===== src/rtl/triad_pkg.sv =====
// Shared definitions for the triad stream arbiter: triad word layout and
// the grant FSM state encoding.
package triad_pkg;

    // Triad word: {pulse_id_2, pulse_id_1, pulse_id_0, polynomial}
    localparam int TRIAD_W  = 68;
    localparam int FIELD_W  = 17;
    localparam int POLY_LSB = 0;
    localparam int PID0_LSB = 17;
    localparam int PID1_LSB = 34;
    localparam int PID2_LSB = 51;

    // Grant FSM: IDLE looks for a pending face, PRESENT holds the word
    // on the output port until the consumer takes it.
    typedef enum logic [0:0] {
        IDLE    = 1'b0,
        PRESENT = 1'b1
    } arb_state_e;

endpackage


===== src/rtl/triad_rr_picker.sv =====
// Combinational round-robin picker: returns the first requesting index
// strictly after last_grant, wrapping modulo N, so last_grant itself is
// considered last.
module triad_rr_picker #(
    parameter int N     = 4,
    parameter int IDX_W = $clog2(N)
) (
    input  logic [N-1:0]     req,
    input  logic [IDX_W-1:0] last_grant,
    output logic             found,
    output logic [IDX_W-1:0] index
);

    int               cand_s;
    logic [IDX_W-1:0] cand_idx_s;

    // Scan offsets 1..N from last_grant; the first request hit wins.
    always_comb begin
        found      = 1'b0;
        index      = {IDX_W{1'b0}};
        cand_s     = 0;
        cand_idx_s = {IDX_W{1'b0}};
        for (int i = 1; i <= N; i++) begin
            cand_s     = (int'(last_grant) + i) % N;
            cand_idx_s = IDX_W'(cand_s);
            if (!found && req[cand_idx_s]) begin
                found = 1'b1;
                index = cand_idx_s;
            end else begin
                found = found;
            end
        end
    end

endmodule


===== src/rtl/triad_stream_arbiter.sv =====
// Shares one downstream triad consumer between N per-face triad managers.
// Each face has a one-word slot; pending faces are granted round-robin
// onto a valid/ready port and the granted face gets a one-cycle re-arm
// pulse once its word is taken. Overruns are flagged and counted.
module triad_stream_arbiter
    import triad_pkg::*;
#(
    parameter  int N_TRIADS = 4,
    localparam int FACE_W   = $clog2(N_TRIADS)
) (
    input  logic                         clk_96MHz,
    input  logic                         reset,
    input  logic [N_TRIADS*TRIAD_W-1:0]  triad_data_in,
    input  logic [N_TRIADS-1:0]          triad_data_avl_in,
    output logic [TRIAD_W-1:0]           out_data,
    output logic [FACE_W-1:0]            out_face,
    output logic                         out_valid,
    input  logic                         out_ready,
    output logic [N_TRIADS-1:0]          reset_pulse_identifier,
    input  logic                         clear_flags,
    output logic [N_TRIADS-1:0]          overrun_flags,
    output logic [7:0]                   drop_count,
    output logic                         state_led
);

    arb_state_e             state_q, state_d;
    logic [N_TRIADS-1:0]    slot_valid_q, slot_valid_d;
    logic [TRIAD_W-1:0]     slot_data_q [N_TRIADS];
    logic [TRIAD_W-1:0]     slot_data_d [N_TRIADS];
    logic [FACE_W-1:0]      last_grant_q, last_grant_d;
    logic [TRIAD_W-1:0]     out_data_q, out_data_d;
    logic [FACE_W-1:0]      out_face_q, out_face_d;
    logic                   out_valid_q, out_valid_d;
    logic [N_TRIADS-1:0]    pulse_q, pulse_d;
    logic [N_TRIADS-1:0]    flags_q, flags_d;
    logic [7:0]             drop_count_q, drop_count_d;
    logic                   led_q, led_d;

    logic                   consume_s;
    logic [N_TRIADS-1:0]    drop_vec_s;
    logic [8:0]             drop_sum_s;
    logic [8:0]             count_sum_s;
    logic [7:0]             count_base_s;
    logic [N_TRIADS-1:0]    flags_base_s;
    logic                   pick_found_s;
    logic [FACE_W-1:0]      pick_idx_s;

    triad_rr_picker #(
        .N     (N_TRIADS),
        .IDX_W (FACE_W)
    ) u_picker (
        .req        (slot_valid_q),
        .last_grant (last_grant_q),
        .found      (pick_found_s),
        .index      (pick_idx_s)
    );

    // The presented word is taken this cycle (out_ready ignored otherwise).
    always_comb begin
        consume_s = (state_q == PRESENT) && out_valid_q && out_ready;
    end

    // Per-face slot capture/drop, then overrun flag and saturating counter update.
    always_comb begin
        slot_valid_d = slot_valid_q;
        slot_data_d  = slot_data_q;
        drop_vec_s   = {N_TRIADS{1'b0}};
        drop_sum_s   = 9'd0;
        for (int k = 0; k < N_TRIADS; k++) begin
            if (triad_data_avl_in[k]) begin
                // A slot being consumed this cycle frees up for the new word.
                if (!slot_valid_q[k] || (consume_s && (out_face_q == FACE_W'(k)))) begin
                    slot_valid_d[k] = 1'b1;
                    slot_data_d[k]  = triad_data_in[k*TRIAD_W +: TRIAD_W];
                end else begin
                    drop_vec_s[k] = 1'b1;
                    drop_sum_s    = drop_sum_s + 9'd1;
                end
            end else if (consume_s && (out_face_q == FACE_W'(k))) begin
                slot_valid_d[k] = 1'b0;
            end else begin
                slot_valid_d[k] = slot_valid_q[k];
            end
        end

        // Clearing takes effect first so a simultaneous drop still registers.
        if (clear_flags) begin
            flags_base_s = {N_TRIADS{1'b0}};
            count_base_s = 8'd0;
        end else begin
            flags_base_s = flags_q;
            count_base_s = drop_count_q;
        end
        flags_d     = flags_base_s | drop_vec_s;
        count_sum_s = {1'b0, count_base_s} + drop_sum_s;
        if (count_sum_s > 9'd255) begin
            drop_count_d = 8'd255;
        end else begin
            drop_count_d = count_sum_s[7:0];
        end
        led_d = |flags_d;
    end

    // Grant FSM: pick a pending face in IDLE, hold it in PRESENT until taken.
    always_comb begin
        state_d      = state_q;
        last_grant_d = last_grant_q;
        out_data_d   = out_data_q;
        out_face_d   = out_face_q;
        out_valid_d  = out_valid_q;
        pulse_d      = {N_TRIADS{1'b0}};
        case (state_q)
            IDLE: begin
                if (pick_found_s) begin
                    out_data_d   = slot_data_q[pick_idx_s];
                    out_face_d   = pick_idx_s;
                    out_valid_d  = 1'b1;
                    last_grant_d = pick_idx_s;
                    state_d      = PRESENT;
                end else begin
                    state_d = IDLE;
                end
            end
            PRESENT: begin
                if (consume_s) begin
                    out_valid_d          = 1'b0;
                    pulse_d[out_face_q]  = 1'b1;
                    state_d              = IDLE;
                end else begin
                    state_d = PRESENT;
                end
            end
            default: begin
                state_d     = IDLE;
                out_valid_d = 1'b0;
            end
        endcase
    end

    // State and output registers with synchronous reset.
    always_ff @(posedge clk_96MHz) begin
        if (reset) begin
            state_q      <= IDLE;
            slot_valid_q <= {N_TRIADS{1'b0}};
            for (int k = 0; k < N_TRIADS; k++) begin
                slot_data_q[k] <= {TRIAD_W{1'b0}};
            end
            last_grant_q <= FACE_W'(N_TRIADS - 1);
            out_data_q   <= {TRIAD_W{1'b0}};
            out_face_q   <= {FACE_W{1'b0}};
            out_valid_q  <= 1'b0;
            pulse_q      <= {N_TRIADS{1'b0}};
            flags_q      <= {N_TRIADS{1'b0}};
            drop_count_q <= 8'd0;
            led_q        <= 1'b0;
        end else begin
            state_q      <= state_d;
            slot_valid_q <= slot_valid_d;
            slot_data_q  <= slot_data_d;
            last_grant_q <= last_grant_d;
            out_data_q   <= out_data_d;
            out_face_q   <= out_face_d;
            out_valid_q  <= out_valid_d;
            pulse_q      <= pulse_d;
            flags_q      <= flags_d;
            drop_count_q <= drop_count_d;
            led_q        <= led_d;
        end
    end

    assign out_data               = out_data_q;
    assign out_face               = out_face_q;
    assign out_valid              = out_valid_q;
    assign reset_pulse_identifier = pulse_q;
    assign overrun_flags          = flags_q;
    assign drop_count             = drop_count_q;
    assign state_led              = led_q;

endmodule


===== config.mk =====
export PLATFORM = asap7
export DESIGN_NAME = triad_stream_arbiter
export DESIGN_NICKNAME = d
export VERILOG_FILES = /design/src/rtl/triad_pkg.sv /design/src/rtl/triad_rr_picker.sv /design/src/rtl/triad_stream_arbiter.sv
export SDC_FILE = /design/constraint.sdc
export NUM_CORES = 1
export LEC_CHECK = 0
export BUFFER_PORTS_ARGS = -buffer_cell BUFx2_ASAP7_75t_R
export CAP_MARGIN = 20
export CELL_PAD_IN_SITES_DETAIL_PLACEMENT = 1
export CELL_PAD_IN_SITES_GLOBAL_PLACEMENT = 1
export CORE_MARGIN = 1.5
export CORE_UTILIZATION = 40
export CORNER = WC
export DETAILED_ROUTE_END_ITERATION = 6
export GPL_TIMING_DRIVEN = 0
export PLACE_DENSITY = 0.84
export SLEW_MARGIN = 30
export SYNTH_ARGS = -nofsm -noshare
export SYNTH_HDL_FRONTEND = slang
export SYNTH_HIERARCHICAL = 1
export SYNTH_MINIMUM_KEEP_SIZE = 0
export SYNTH_SLANG_ARGS = --single-unit

===== constraint.sdc =====
# times in ps, capacitances in fF
create_clock -name clk_96MHz -period 1040 [get_ports clk_96MHz]
set_input_delay 260 -clock clk_96MHz [delete_from_list [all_inputs] [get_ports clk_96MHz]]
set_output_delay 260 -clock clk_96MHz [all_outputs]
set_load 5 [all_outputs]

==> metrics.md, run 1 <==
| Metric | Value |
|---|---|
| Routed Antenna Nets | 0 |
| Final hold violation count | 0 |
| Clock Path Buffers | 3 |
| R2r startpoint | state_q$_SDFF_PP0_ |
| Routed length on M3 | ~3600 um |
| Clock share of power | 28.4% |
| Area Growth Syn to Fin | 16.0% |
| Total power | ~900 uW |
| Overall die area | ~840 um2 |
| Least-Margin Pin Slew | roughly 180 ps |
| Final Setup Violations | 0 |
| Fillers | about 4400 |
| DP Area | ~300 um2 |
| Starting Density | around two fifths |
| Combinational Power Share | 28.8% |
| R2R cell count | 13 |
| Clock skew | ~18 ps |
| DRC Markers | 0 |
| Initial DRC count | around 450 |
| Sw power | ~260 uW |
| Worst slack, placed | about 63 ps |
| ANT cells | 0 |
| Clock-pin slew on the worst setup and hold paths | roughly 24 ps |
| Commonest non-fill, non-tap cell in the layout | BUFx2 |
| Hold buffer count at CTS | 0 |
| DRT Pass-1 Iters | 4 |
| Syn Inst Count | approximately 2100 |
| Area of the multi-input gates | around 110 um2 |
| CTS root buf | BUFx8 |
| Worst skew pair latency | between 100 and 150 ps |
| Htree depth | 1 |
| Clk sinks | 367 |
| WHS | 99.0 ps |
| Vias in the first global route | just under 20000 |
| IO Pins | 368 |
| DR WL/cell | ~2.8 um |
| Sw Ratio | 29.0% |
| Resize count post-CTS | 0 |
| Syn nets | ~2400 |
| Crit path time final | between 800 and 900 ps |
| Routed M2 length | 2930 um |
| HPWL Detailed | 6170 um |
| WP data arrival | 974 ps |
| Reg2Reg Setup Slack | approximately 240 ps |
| RePlAce Congestion | between 0.5 and 0.6 |
| Outcome | completed |
| Share of cells above drive strength 1 | about 57% |
| Syn. warnings | 33 |
| Syn_area_per_cell | 0.128 um2 |
| Final instance area | 313 um2 |
| Worst IR Drop VDD | 1480 uV |
| Overall routing resource usage | 10.9% |
| Crit start category | input port |
| RSZ-0062 raised after global routing | no |
| Cell internal pwr | between 600 and 700 uW |
| I/O Buffers | about 370 |
| Sequential area share after synthesis | 39.7% |
| HP Class | reg -> reg |
| Hold EP | out_valid$_SDFFE_PP0P_ |
| Via Count | just under 20000 |
| M4 wire len | 878 um |
| DRT Wirelength | just under 8000 um |
| Via-to-Cell Ratio | around 7.2 |
| Synthesized flop and latch total | roughly 370 |
| FMAX | 1180 MHz |
| Num CTS Buffers | 22 |
| Period utilization | 81.7% |
| Final slew viol count | 0 |
| Leakage power | about 3900 nW |
| Reg-to-Reg End | drop_count[6]$_SDFF_PP0_ |
| Overflow after GRT | 0 |
| First-pass GRT wire length | roughly 11000 um |
| Setup TNS | 0 ps |
| Critical path type | in -> reg |
| Synth cell types | 31 |
| Hold Path Depth | 1 |
| Largest net degree at the start of global routing | 23 |
| Die H | between 20 and 30 um |
| Cell area after synthesis | roughly 270 um2 |
| Layout Nets | around 2800 |
| Setup bufs post-CTS | 0 |
| Post-Layout Cell Count | 2757 |
| Critical path peak fanout | 9 |
| Most frequent cells in the layout | BUFx2, OA211x2, DFFHQNx1 |
| Hold Crit Start | out_valid$_SDFFE_PP0P_ |
| Sequential power share | a little over two fifths |
| Max cap viols | 0 |
| CTS tree | done |
| Core area | ~660 um2 |
| Seq. cell area | ~110 um2 |
| Core Rows | 95 |
| Headroom to the max-slew limit | between 40% and 50% |
| CP Capture Type | register |
| P per Cell Area | between 2000 and 3000 nW/um2 |
| Fin util | between 40% and 50% |
| Final setup margin | roughly 190 ps |
| Die X-Extent | 29.0 um |
| Dpl cells | between 2000 and 3000 |
| WP data required | about 1200 ps |
## state kept, by name (all words and copies together) (netlist names)
| signal | count |
|---|---|
| drop_count | 8 |
| last_grant_q | 2 |
| out_data | 68 |
| out_face | 2 |
| out_valid | 1 |
| overrun_flags | 4 |
| reset_pulse_identifier | 4 |
| slot_data_q | 272 |
| slot_valid_q | 4 |
| state_led | 1 |
| state_q | 1 |
## logic make-up after synthesis
| logic type | synth area share (%) |
|---|---|
| buffers and inverters | 18.4 |
| AND/OR/NAND/NOR | 17.5 |
| AO/OA/AOI/OAI | 23.9 |
| flip-flops | 39.7 |
| XOR/XNOR | 0.298 |
| adder cells (fa/ha/maj) | 0.152 |
## synthesized netlist by cell type (all sizes together)
cell	count	area, um2
OR2	7	0.700
NOR2	14	1.28
XNOR2	5	0.802
DFFHQN	367	107
FA	2	0.408
AND3	8	0.700
NAND2	351	30.8
OR3	71	6.21
OA211	414	48.3
BUF	503	41.8
AOI211	70	12.2
AO32	2	0.233
AO221	1	0.146
INV	179	7.90
AOI21	5	0.583
OA31	2	0.437
AO21	9	0.816
AO33	1	0.146
AND2	79	6.91
OR4	4	0.408
AND4	2	0.204
OA21	14	1.43
## how the worst max path moves through the flow
stage,end,start,depth (start not counted)
finish,drop_count[6]$_SDFF_PP0_,out_ready,14
global route,drop_count[6]$_SDFF_PP0_,out_ready,14
CTS,drop_count[6]$_SDFF_PP0_,out_ready,14
detailed placement,drop_count[6]$_SDFF_PP0_,out_ready,14
global placement,drop_count[6]$_SDFF_PP0_,out_ready,14
floorplan,drop_count[2]$_SDFF_PP0_,out_ready,12
## layer usage
layer | vias up | share of wire (%) | GRT usage [%]
M7 | - | 0 | 0
M6 | 0 | 0 | 0
M5 | 2 | 4.4 | 2.66
M4 | 220 | 11 | 3.42
M3 | 1185 | 47 | 22.1
M2 | 10943 | 38 | 24.7
M1 | 7548 | - | -
## layout make-up
type / instances / share of cell area, %
clock buffers: 36 / 2.82
multi-input cells: 1061 / 36.1
clock inverters: 4 / 0.126
inverters: 179 / 2.53
plain buffers: 503 / 13.4
flip-flops and latches: 367 / 34.2
repair buffers: 369 / 8.63
well taps: 238 / 2.22
## worst max-delay path: stages
cell and delay [ps]:
BUFx2 26, INVx1 26, NOR2x2 42, AO21x2 58
OR2x2 39, BUFx2 36, FAx1 146, AND2x2 73
AND2x2 32, AO221x1 49, OA31x2 60, AO21x1 41
OA211x2 54, BUFx6f 27
## power by group through the flow
stage          Clock (mW)  Sequential (mW)  Combinational, mW
6_report            0.258            0.389              0.261
4_1_cts             0.260            0.389              0.262
3_3_place_gp            0            0.399              0.257
3_5_place_dp            0            0.399              0.260
5_1_grt             0.270            0.390              0.274
2_1_floorplan           0            0.397              0.204
Power figures use the tool's default switching activity.
==> inputs of run 2 (changes only) <==
--- a/config.mk
+++ b/config.mk
@@ -5,6 +5,7 @@
 export SDC_FILE = /design/constraint.sdc
 export NUM_CORES = 1
 export LEC_CHECK = 0
+export ABC_AREA = 1
 export BUFFER_PORTS_ARGS = -buffer_cell BUFx2_ASAP7_75t_R
 export CAP_MARGIN = 20
 export CELL_PAD_IN_SITES_DETAIL_PLACEMENT = 1
@@ -14,7 +15,7 @@
 export CORNER = WC
 export DETAILED_ROUTE_END_ITERATION = 6
 export GPL_TIMING_DRIVEN = 0
-export PLACE_DENSITY = 0.84
+export PLACE_DENSITY = 0.87
 export SLEW_MARGIN = 30
 export SYNTH_ARGS = -nofsm -noshare
 export SYNTH_HDL_FRONTEND = slang
==> constraint.sdc (replaced) <==
# times in ps, capacitances in fF
create_clock -name clk_96MHz -period 730 [get_ports clk_96MHz]
set_input_delay 182.5 -clock clk_96MHz [delete_from_list [all_inputs] [get_ports clk_96MHz]]
set_output_delay 182.5 -clock clk_96MHz [all_outputs]
set_load 5 [all_outputs]
==> metrics.md, run 2 <==
| Metric | Value |
|---|---|
| Clock skew | 14.2 ps |
| Share of cells above drive strength 1 | between 50 and 60% |
| Outcome | completed |
| Die X-Extent | about 29 um |
| WP depth | 17 |
| Crit-path most repeated cell | NAND2x1 |
| Area of the multi-input gates | around 120 um2 |
| Crit path time final | around 710 ps |
| Yosys top cell area share | 41.1% |
| R2r startpoint | state_q$_SDFF_PP0_ |
| CP Capture Type | register |
| FMAX | 1420 MHz |
| Top-count cell post-synth | BUFx2 |
| WHS | ~93 ps |
| Most frequent cells in the layout | BUFx2, DFFHQNx1, NAND2x1 |
| Via-to-Cell Ratio | 7.32 |
| Least-Margin Pin Slew | 184 ps |
| Clock-pin slew on the worst setup and hold paths | around 24 ps |
| Syn Inst Count | around 2100 |
| Reg-to-Reg End | drop_count[4]$_SDFF_PP0_ |
| Sequential area share after synthesis | between 40 and 50% |
| Final slew viol count | 0 |
| Final hold violation count | 0 |
| WP data required | 839 ps |
| P per Cell Area | approximately 7700 nW/um2 |
| Syn. warnings | 33 |
| Routed M2 length | 2860 um |
| Seq. cell area | between 100 and 150 um2 |
| Critical path type | reg -> reg |
| Final setup margin | 24.3 ps |
| Core area | 647 um2 |
| Die H | roughly 29 um |
| Routed Antenna Nets | 0 |
| Biggest register | slot_data_q |
| R2R cell count | 17 |
| Initial DRC count | 492 |
| Via Count | just over 20000 |
| Synth area leaders | DFFHQNx1, OA211x2, BUFx2, NAND2x1, AO21x1 |
| Num CTS Buffers | 22 |
| CTS root buf | BUFx8 |
| Crit path buf inv count | 5 |
| Overall routing resource usage | roughly 11% |
| DRT Pass-1 Iters | 4 |
| M4 wire len | a little under 900 um |
| Critical path's largest stage delay | 105 ps |
| Max cap viols | 0 |
| Dpl cells | ~2700 |
| Starting Density | 40.3% |
| Largest net degree at the start of global routing | 23 |
| Final Setup Violations | 0 |
| Area Growth Syn to Fin | 17.3% |
| Crit path launch | state_q$_SDFF_PP0_ |
| Crit start category | register |
| Critical path peak fanout | 5 |
| CP Cell Sequence | NOR2x2 -> NAND2x2 -> INVx2 -> AND3x2 -> NOR2x1 -> NAND2x1 -> FAx1 -> BUFx3 -> BUFx6f -> NAND3x2 -> NOR2x2 -> INVx2 -> OAI21x1 -> BUFx6f -> NAND2x1 -> NAND2x1 -> AOI21x1 |
| Fillers | between 4000 and 5000 |
| Clock Path Buffers | 3 |
| Htree depth | 1 |
| Syn nets | approximately 2400 |
| Post-synth ARST share | 0% |
| Layout Nets | 2784 |
| Setup TNS | 0 ps |
| CP max stage cell | FAx1 |
| Worst IR Drop VDD | approximately 2800 uV |
| First-pass GRT wire length | about 12000 um |
| Yosys top cell by area | DFFHQNx1 |
| IO Pins | approximately 370 |
| Period utilization | a little over nine tenths |
| Reg2Reg Setup Slack | 24 ps |
| DR top layer | M5 |
| ANT cells | 0 |
| Post-Layout Cell Count | around 2800 |
| CTS tree | done |
| Clk sinks | between 300 and 400 |
| Headroom to the max-slew limit | a little over two fifths |
| DRT Wirelength | between 7000 and 8000 um |
| Routed length on M3 | 3850 um |
| Synth cell types | 26 |
| Commonest non-fill, non-tap cell in the layout | BUFx2 |
| Most instantiated cells after synthesis | BUFx2, DFFHQNx1, NAND2x1 |
| DRC Markers | 0 |
| Overall die area | 814 um2 |
| Total power | between 2 and 2.5 mW |
| Leakage power | 3660 nW |
| HPWL Detailed | roughly 6200 um |
| Worst skew pair latency | between 100 and 150 ps |
| Synthesized flop and latch total | 367 |
| Syn_area_per_cell | ~0.12 um2 |
| WP data arrival | 814 ps |
| Worst slack, placed | -118 ps |
| Vias in the first global route | around 19000 |
| Top_reg_cell synth | DFFHQNx1 |
| RePlAce Congestion | 0.594 |
| Largest register FFs | between 200 and 300 |
| Timing endpoint of the critical path | drop_count[4]$_SDFF_PP0_ |
| Cell area after synthesis | about 260 um2 |
| HP Class | in -> reg |
| I/O Buffers | 367 |
| Core Rows | between 90 and 100 |
| DR WL/cell | between 2 and 3 um |
| Hold buffer count at CTS | 0 |
| Critical path's top delay family | simple AND/OR/NAND/NOR gates |
| Overflow after GRT | 0 |
-- run 2: changes by cell type in the layout (fill, tap and decap cells not counted), sizes merged, moves of 50 or more --
cell / before / now
AO21: 9 / 275
AOI21: 5 / 80
AOI211: 70 / 1
BUF: 908 / 849
INV: 183 / 126
NAND2: 351 / 301
OA21: 14 / 78
OA211: 414 / 274
OR3: 71 / 5
-- run 2: worst reg2reg max path, stage delays in order, from the launching register on --
cell	delay, ps
DFFHQNx1	104
NOR2x2	33
NAND2x2	35
INVx2	20
AND3x2	32
NOR2x1	22
NAND2x1	27
FAx1	105
BUFx3	53
BUFx6f	33
NAND3x2	30
NOR2x2	30
INVx2	23
OAI21x1	32
BUFx6f	37
NAND2x1	25
NAND2x1	21
AOI21x1	18
-- run 2: report_power, final --
| group | total (mW) | switching [mW] | internal (mW) |
|---|---|---|---|
| Sequential | 0.618 | 0.0429 | 0.574 |
| Combinational | 1.35 | 0.680 | 0.667 |
| Clock | 0.383 | 0.168 | 0.215 |
-- run 2: cells by family (layout without fill, tap and decap cells) --
group           after synthesis  count (layout)  share of synthesized area (%)
compound gates              730             730                           29.2
xor+xnor                      2               2                          0.129
fa+ha+maj                     2               2                          0.157
buf+inv                     555             975                           14.2
flops                       367             367                           41.1
simple gates                440             440                           15.3
-- run 2: worst min path at each step --
| stage | startpoint | end | cells after the start |
|---|---|---|---|
| finish | triad_data_avl_in[1] | slot_valid_q[1]$_SDFFE_PP0P_ | 2 |
| global route | triad_data_avl_in[1] | slot_valid_q[1]$_SDFFE_PP0P_ | 2 |
| CTS | triad_data_avl_in[0] | slot_valid_q[0]$_SDFFE_PP0P_ | 2 |
| detailed placement | out_data[9]$_SDFFE_PP0P_ | out_data[9]$_SDFFE_PP0P_ | 2 |
| global placement | out_data[17]$_SDFFE_PP0P_ | out_data[17]$_SDFFE_PP0P_ | 2 |
| floorplan | out_data[10]$_SDFFE_PP0P_ | out_data[10]$_SDFFE_PP0P_ | 2 |
-- run 2: cell type report --
type | instances | share of cell area (%)
inverters | 122 | 1.80
clock buffers | 34 | 3.08
clock inverters | 4 | 0.105
plain buffers | 433 | 10.4
multi-input cells | 1174 | 38.2
well taps | 236 | 2.25
repair buffers | 382 | 9.20
flip-flops and latches | 367 | 35.0
-- run 2: metrics by stage --
stage	instance area, um2	util (%)
2_1_floorplan	261	-
3_3_place_gp	294	45.5
3_5_place_dp	295	45.6
4_1_cts	305	47.1
5_1_grt	306	47.3
6_report	306	47.3
-- run 2: timing repair --
| item | 4_1_cts | 5_1_grt |
|---|---|---|
| setup endpoints to repair | 8 | 57 |
| resized for setup | 0 | 5 |
| hold endpoints to repair | 0 | 0 |
| pin swaps | 1 | 11 |
| setup buffers | 1 | 12 |
| cloned | 0 | 0 |
-- run 2: per-layer routing --
metal  vias up  global-route usage, %
M7           -                      0
M6           0                      0
M5           0                   2.92
M4         259                   3.05
M3        1235                   23.5
M2       11066                   24.9
M1        7578                      -
==> inputs of run 3 (changes only) <==
--- a/config.mk
+++ b/config.mk
@@ -15,7 +15,7 @@
 export CORNER = WC
 export DETAILED_ROUTE_END_ITERATION = 6
 export GPL_TIMING_DRIVEN = 0
-export PLACE_DENSITY = 0.87
+export PLACE_DENSITY = 0.85
 export SLEW_MARGIN = 30
 export SYNTH_ARGS = -nofsm -noshare
 export SYNTH_HDL_FRONTEND = slang
==> constraint.sdc (replaced) <==
# times in ps, capacitances in fF
create_clock -name clk_96MHz -period 800 [get_ports clk_96MHz]
set_input_delay 200 -clock clk_96MHz [delete_from_list [all_inputs] [get_ports clk_96MHz]]
set_output_delay 200 -clock clk_96MHz [all_outputs]
set_load 5 [all_outputs]
==> metrics.md, run 3 (same netlist as run 2, synthesis figures left out) <==
| Metric | Value |
|---|---|
| Vias in the first global route | roughly 19000 |
| DP Area | between 200 and 300 um2 |
| Commonest non-fill, non-tap cell in the layout | BUFx2 |
| DR WL/cell | between 2 and 3 um |
| Worst IR Drop VDD | ~2500 uV |
| WHS | 98.8 ps |
| Overall routing resource usage | 11.3% |
| Core area | between 600 and 700 um2 |
| Post-Layout Cell Count | approximately 2700 |
| Setup bufs post-CTS | 3 |
| WP data required | 907 ps |
| DRT Pass-1 Iters | 4 |
| Clock skew | between 10 and 15 ps |
| Overflow after GRT | 0 |
| Critical path peak fanout | 5 |
| Initial DRC count | 422 |
| Htree depth | 1 |
| Clk sinks | around 370 |
| RSZ-0062 raised after global routing | no |
| CTS root buf | BUFx8 |
| FMAX | ~1300 MHz |
| Area Growth Syn to Fin | 16.7% |
| HPWL Detailed | between 6000 and 7000 um |
| Clock-pin slew on the worst setup and hold paths | 24 ps |
| Final slew viol count | 0 |
| First-pass GRT wire length | between 10000 and 15000 um |
| Via Count | between 20000 and 25000 |
| Largest register FFs | between 200 and 300 |
| Via-to-Cell Ratio | ~7.3 |
| Clock Path Buffers | 3 |
| Overall die area | between 800 and 900 um2 |
| DRC Markers | 0 |
| Final Setup Violations | 0 |
| Least-Margin Pin Slew | between 150 and 200 ps |
| R2R cell count | 17 |
| Largest net degree at the start of global routing | 22 |
| Dpl cells | 2699 |
| HP Class | reg -> reg |
| I/O Buffers | 367 |
| Worst skew pair latency | 136 ps |
| Hold buffer count at CTS | 0 |
| Resize count post-CTS | 0 |
| Biggest register | slot_data_q |
| Fillers | ~4300 |
| Routed Antenna Nets | 0 |
| Area of the multi-input gates | 117 um2 |
| P per Cell Area | roughly 7000 nW/um2 |
| Share of cells above drive strength 1 | roughly 52% |
| Layout Nets | roughly 2800 |
| Leakage power | 3620 nW |
| IO Pins | roughly 370 |
| Die X-Extent | roughly 29 um |
| Crit start category | register |
| Most frequent cells in the layout | BUFx2, DFFHQNx1, NAND2x1 |
| WP data arrival | between 800 and 900 ps |
| CP Capture Type | register |
| Outcome | completed |
| Max cap viols | 0 |
| Core Rows | 94 |
| Final hold violation count | 0 |
| Period utilization | a little over nine tenths |
| Headroom to the max-slew limit | between 40% and 50% |
| Hold Path Depth | 2 |
| Starting Density | 40.3% |
| ANT cells | 0 |
| Die H | between 20 and 30 um |
| Critical path type | reg -> reg |
| DRT Wirelength | 7890 um |
| CTS tree | done |
| RePlAce Congestion | 0.601 |
| Seq. cell area | around 110 um2 |
| Crit path time final | roughly 760 ps |
| Num CTS Buffers | 23 |
| Final instance area | just over 300 um2 |
run 3: area by class of cell:
cell class	count	share of cell area, %
tap	236	2.26
inverter	122	1.79
buffer	433	10.4
timing repair buffer	370	8.87
clock inverter	2	0.158
clock buffer	37	3.04
sequential	367	35.2
multi-input combinational	1174	38.3
run 3: metal layers:
| layer | wire length (um) | global-route usage (%) | up-vias |
|---|---|---|---|
| M2 | 2900 | 24.9 | 11078 |
| M6 | 0 | 0 | 2 |
| M1 | - | - | 7556 |
| M4 | 819 | 3.02 | 253 |
| M3 | 3810 | 23.5 | 1163 |
| M7 | 0 | 0 | - |
| M5 | 360 | 3.23 | 6 |
run 3: final timing paths:
path	slack, ps	from	end
max	38	state_q$_SDFF_PP0_	drop_count[5]$_SDFF_PP0_
min	99	out_data[19]$_SDFFE_PP0P_	out_data[19]$_SDFFE_PP0P_
max reg2reg	38	state_q$_SDFF_PP0_	drop_count[5]$_SDFF_PP0_
min reg2reg	99	out_data[19]$_SDFFE_PP0P_	out_data[19]$_SDFFE_PP0P_
run 3: report_power, final:
| group | internal, mW | total (mW) | switching [mW] |
|---|---|---|---|
| clock | 0.190 | 0.344 | 0.154 |
| combinational | 0.604 | 1.23 | 0.619 |
| sequential | 0.524 | 0.564 | 0.0390 |
| total | 1.32 | 2.13 | 0.813 |
run 3: critical path, stage by stage (launching register included):
cell      delay, ps
DFFHQNx1        107
NOR2x2           40
NAND2x2          33
INVx1            26
AND3x1           36
NOR2x1           25
NAND2x1          32
FAx1            102
BUFx2            58
INVx2            34
NAND2x1          25
AOI21x1          39
AOI21x1          27
OAI21x1          50
NAND2x2          33
NOR2x2           29
INVx2            19
AOI21x1          18
run 3: per-stage QoR:
step	power (mW)	utilization (%)	setup TNS [ps]	setup WS, ps
finish	2.13	47.0	0	38.3
CTS	2.14	47.0	0	49.0
floorplan	1.58	-	0	3.69
global route	2.21	47.0	0	3.58
global placement	1.78	45.5	-630	-88.3
detailed placement	1.80	45.5	-694	-96.2
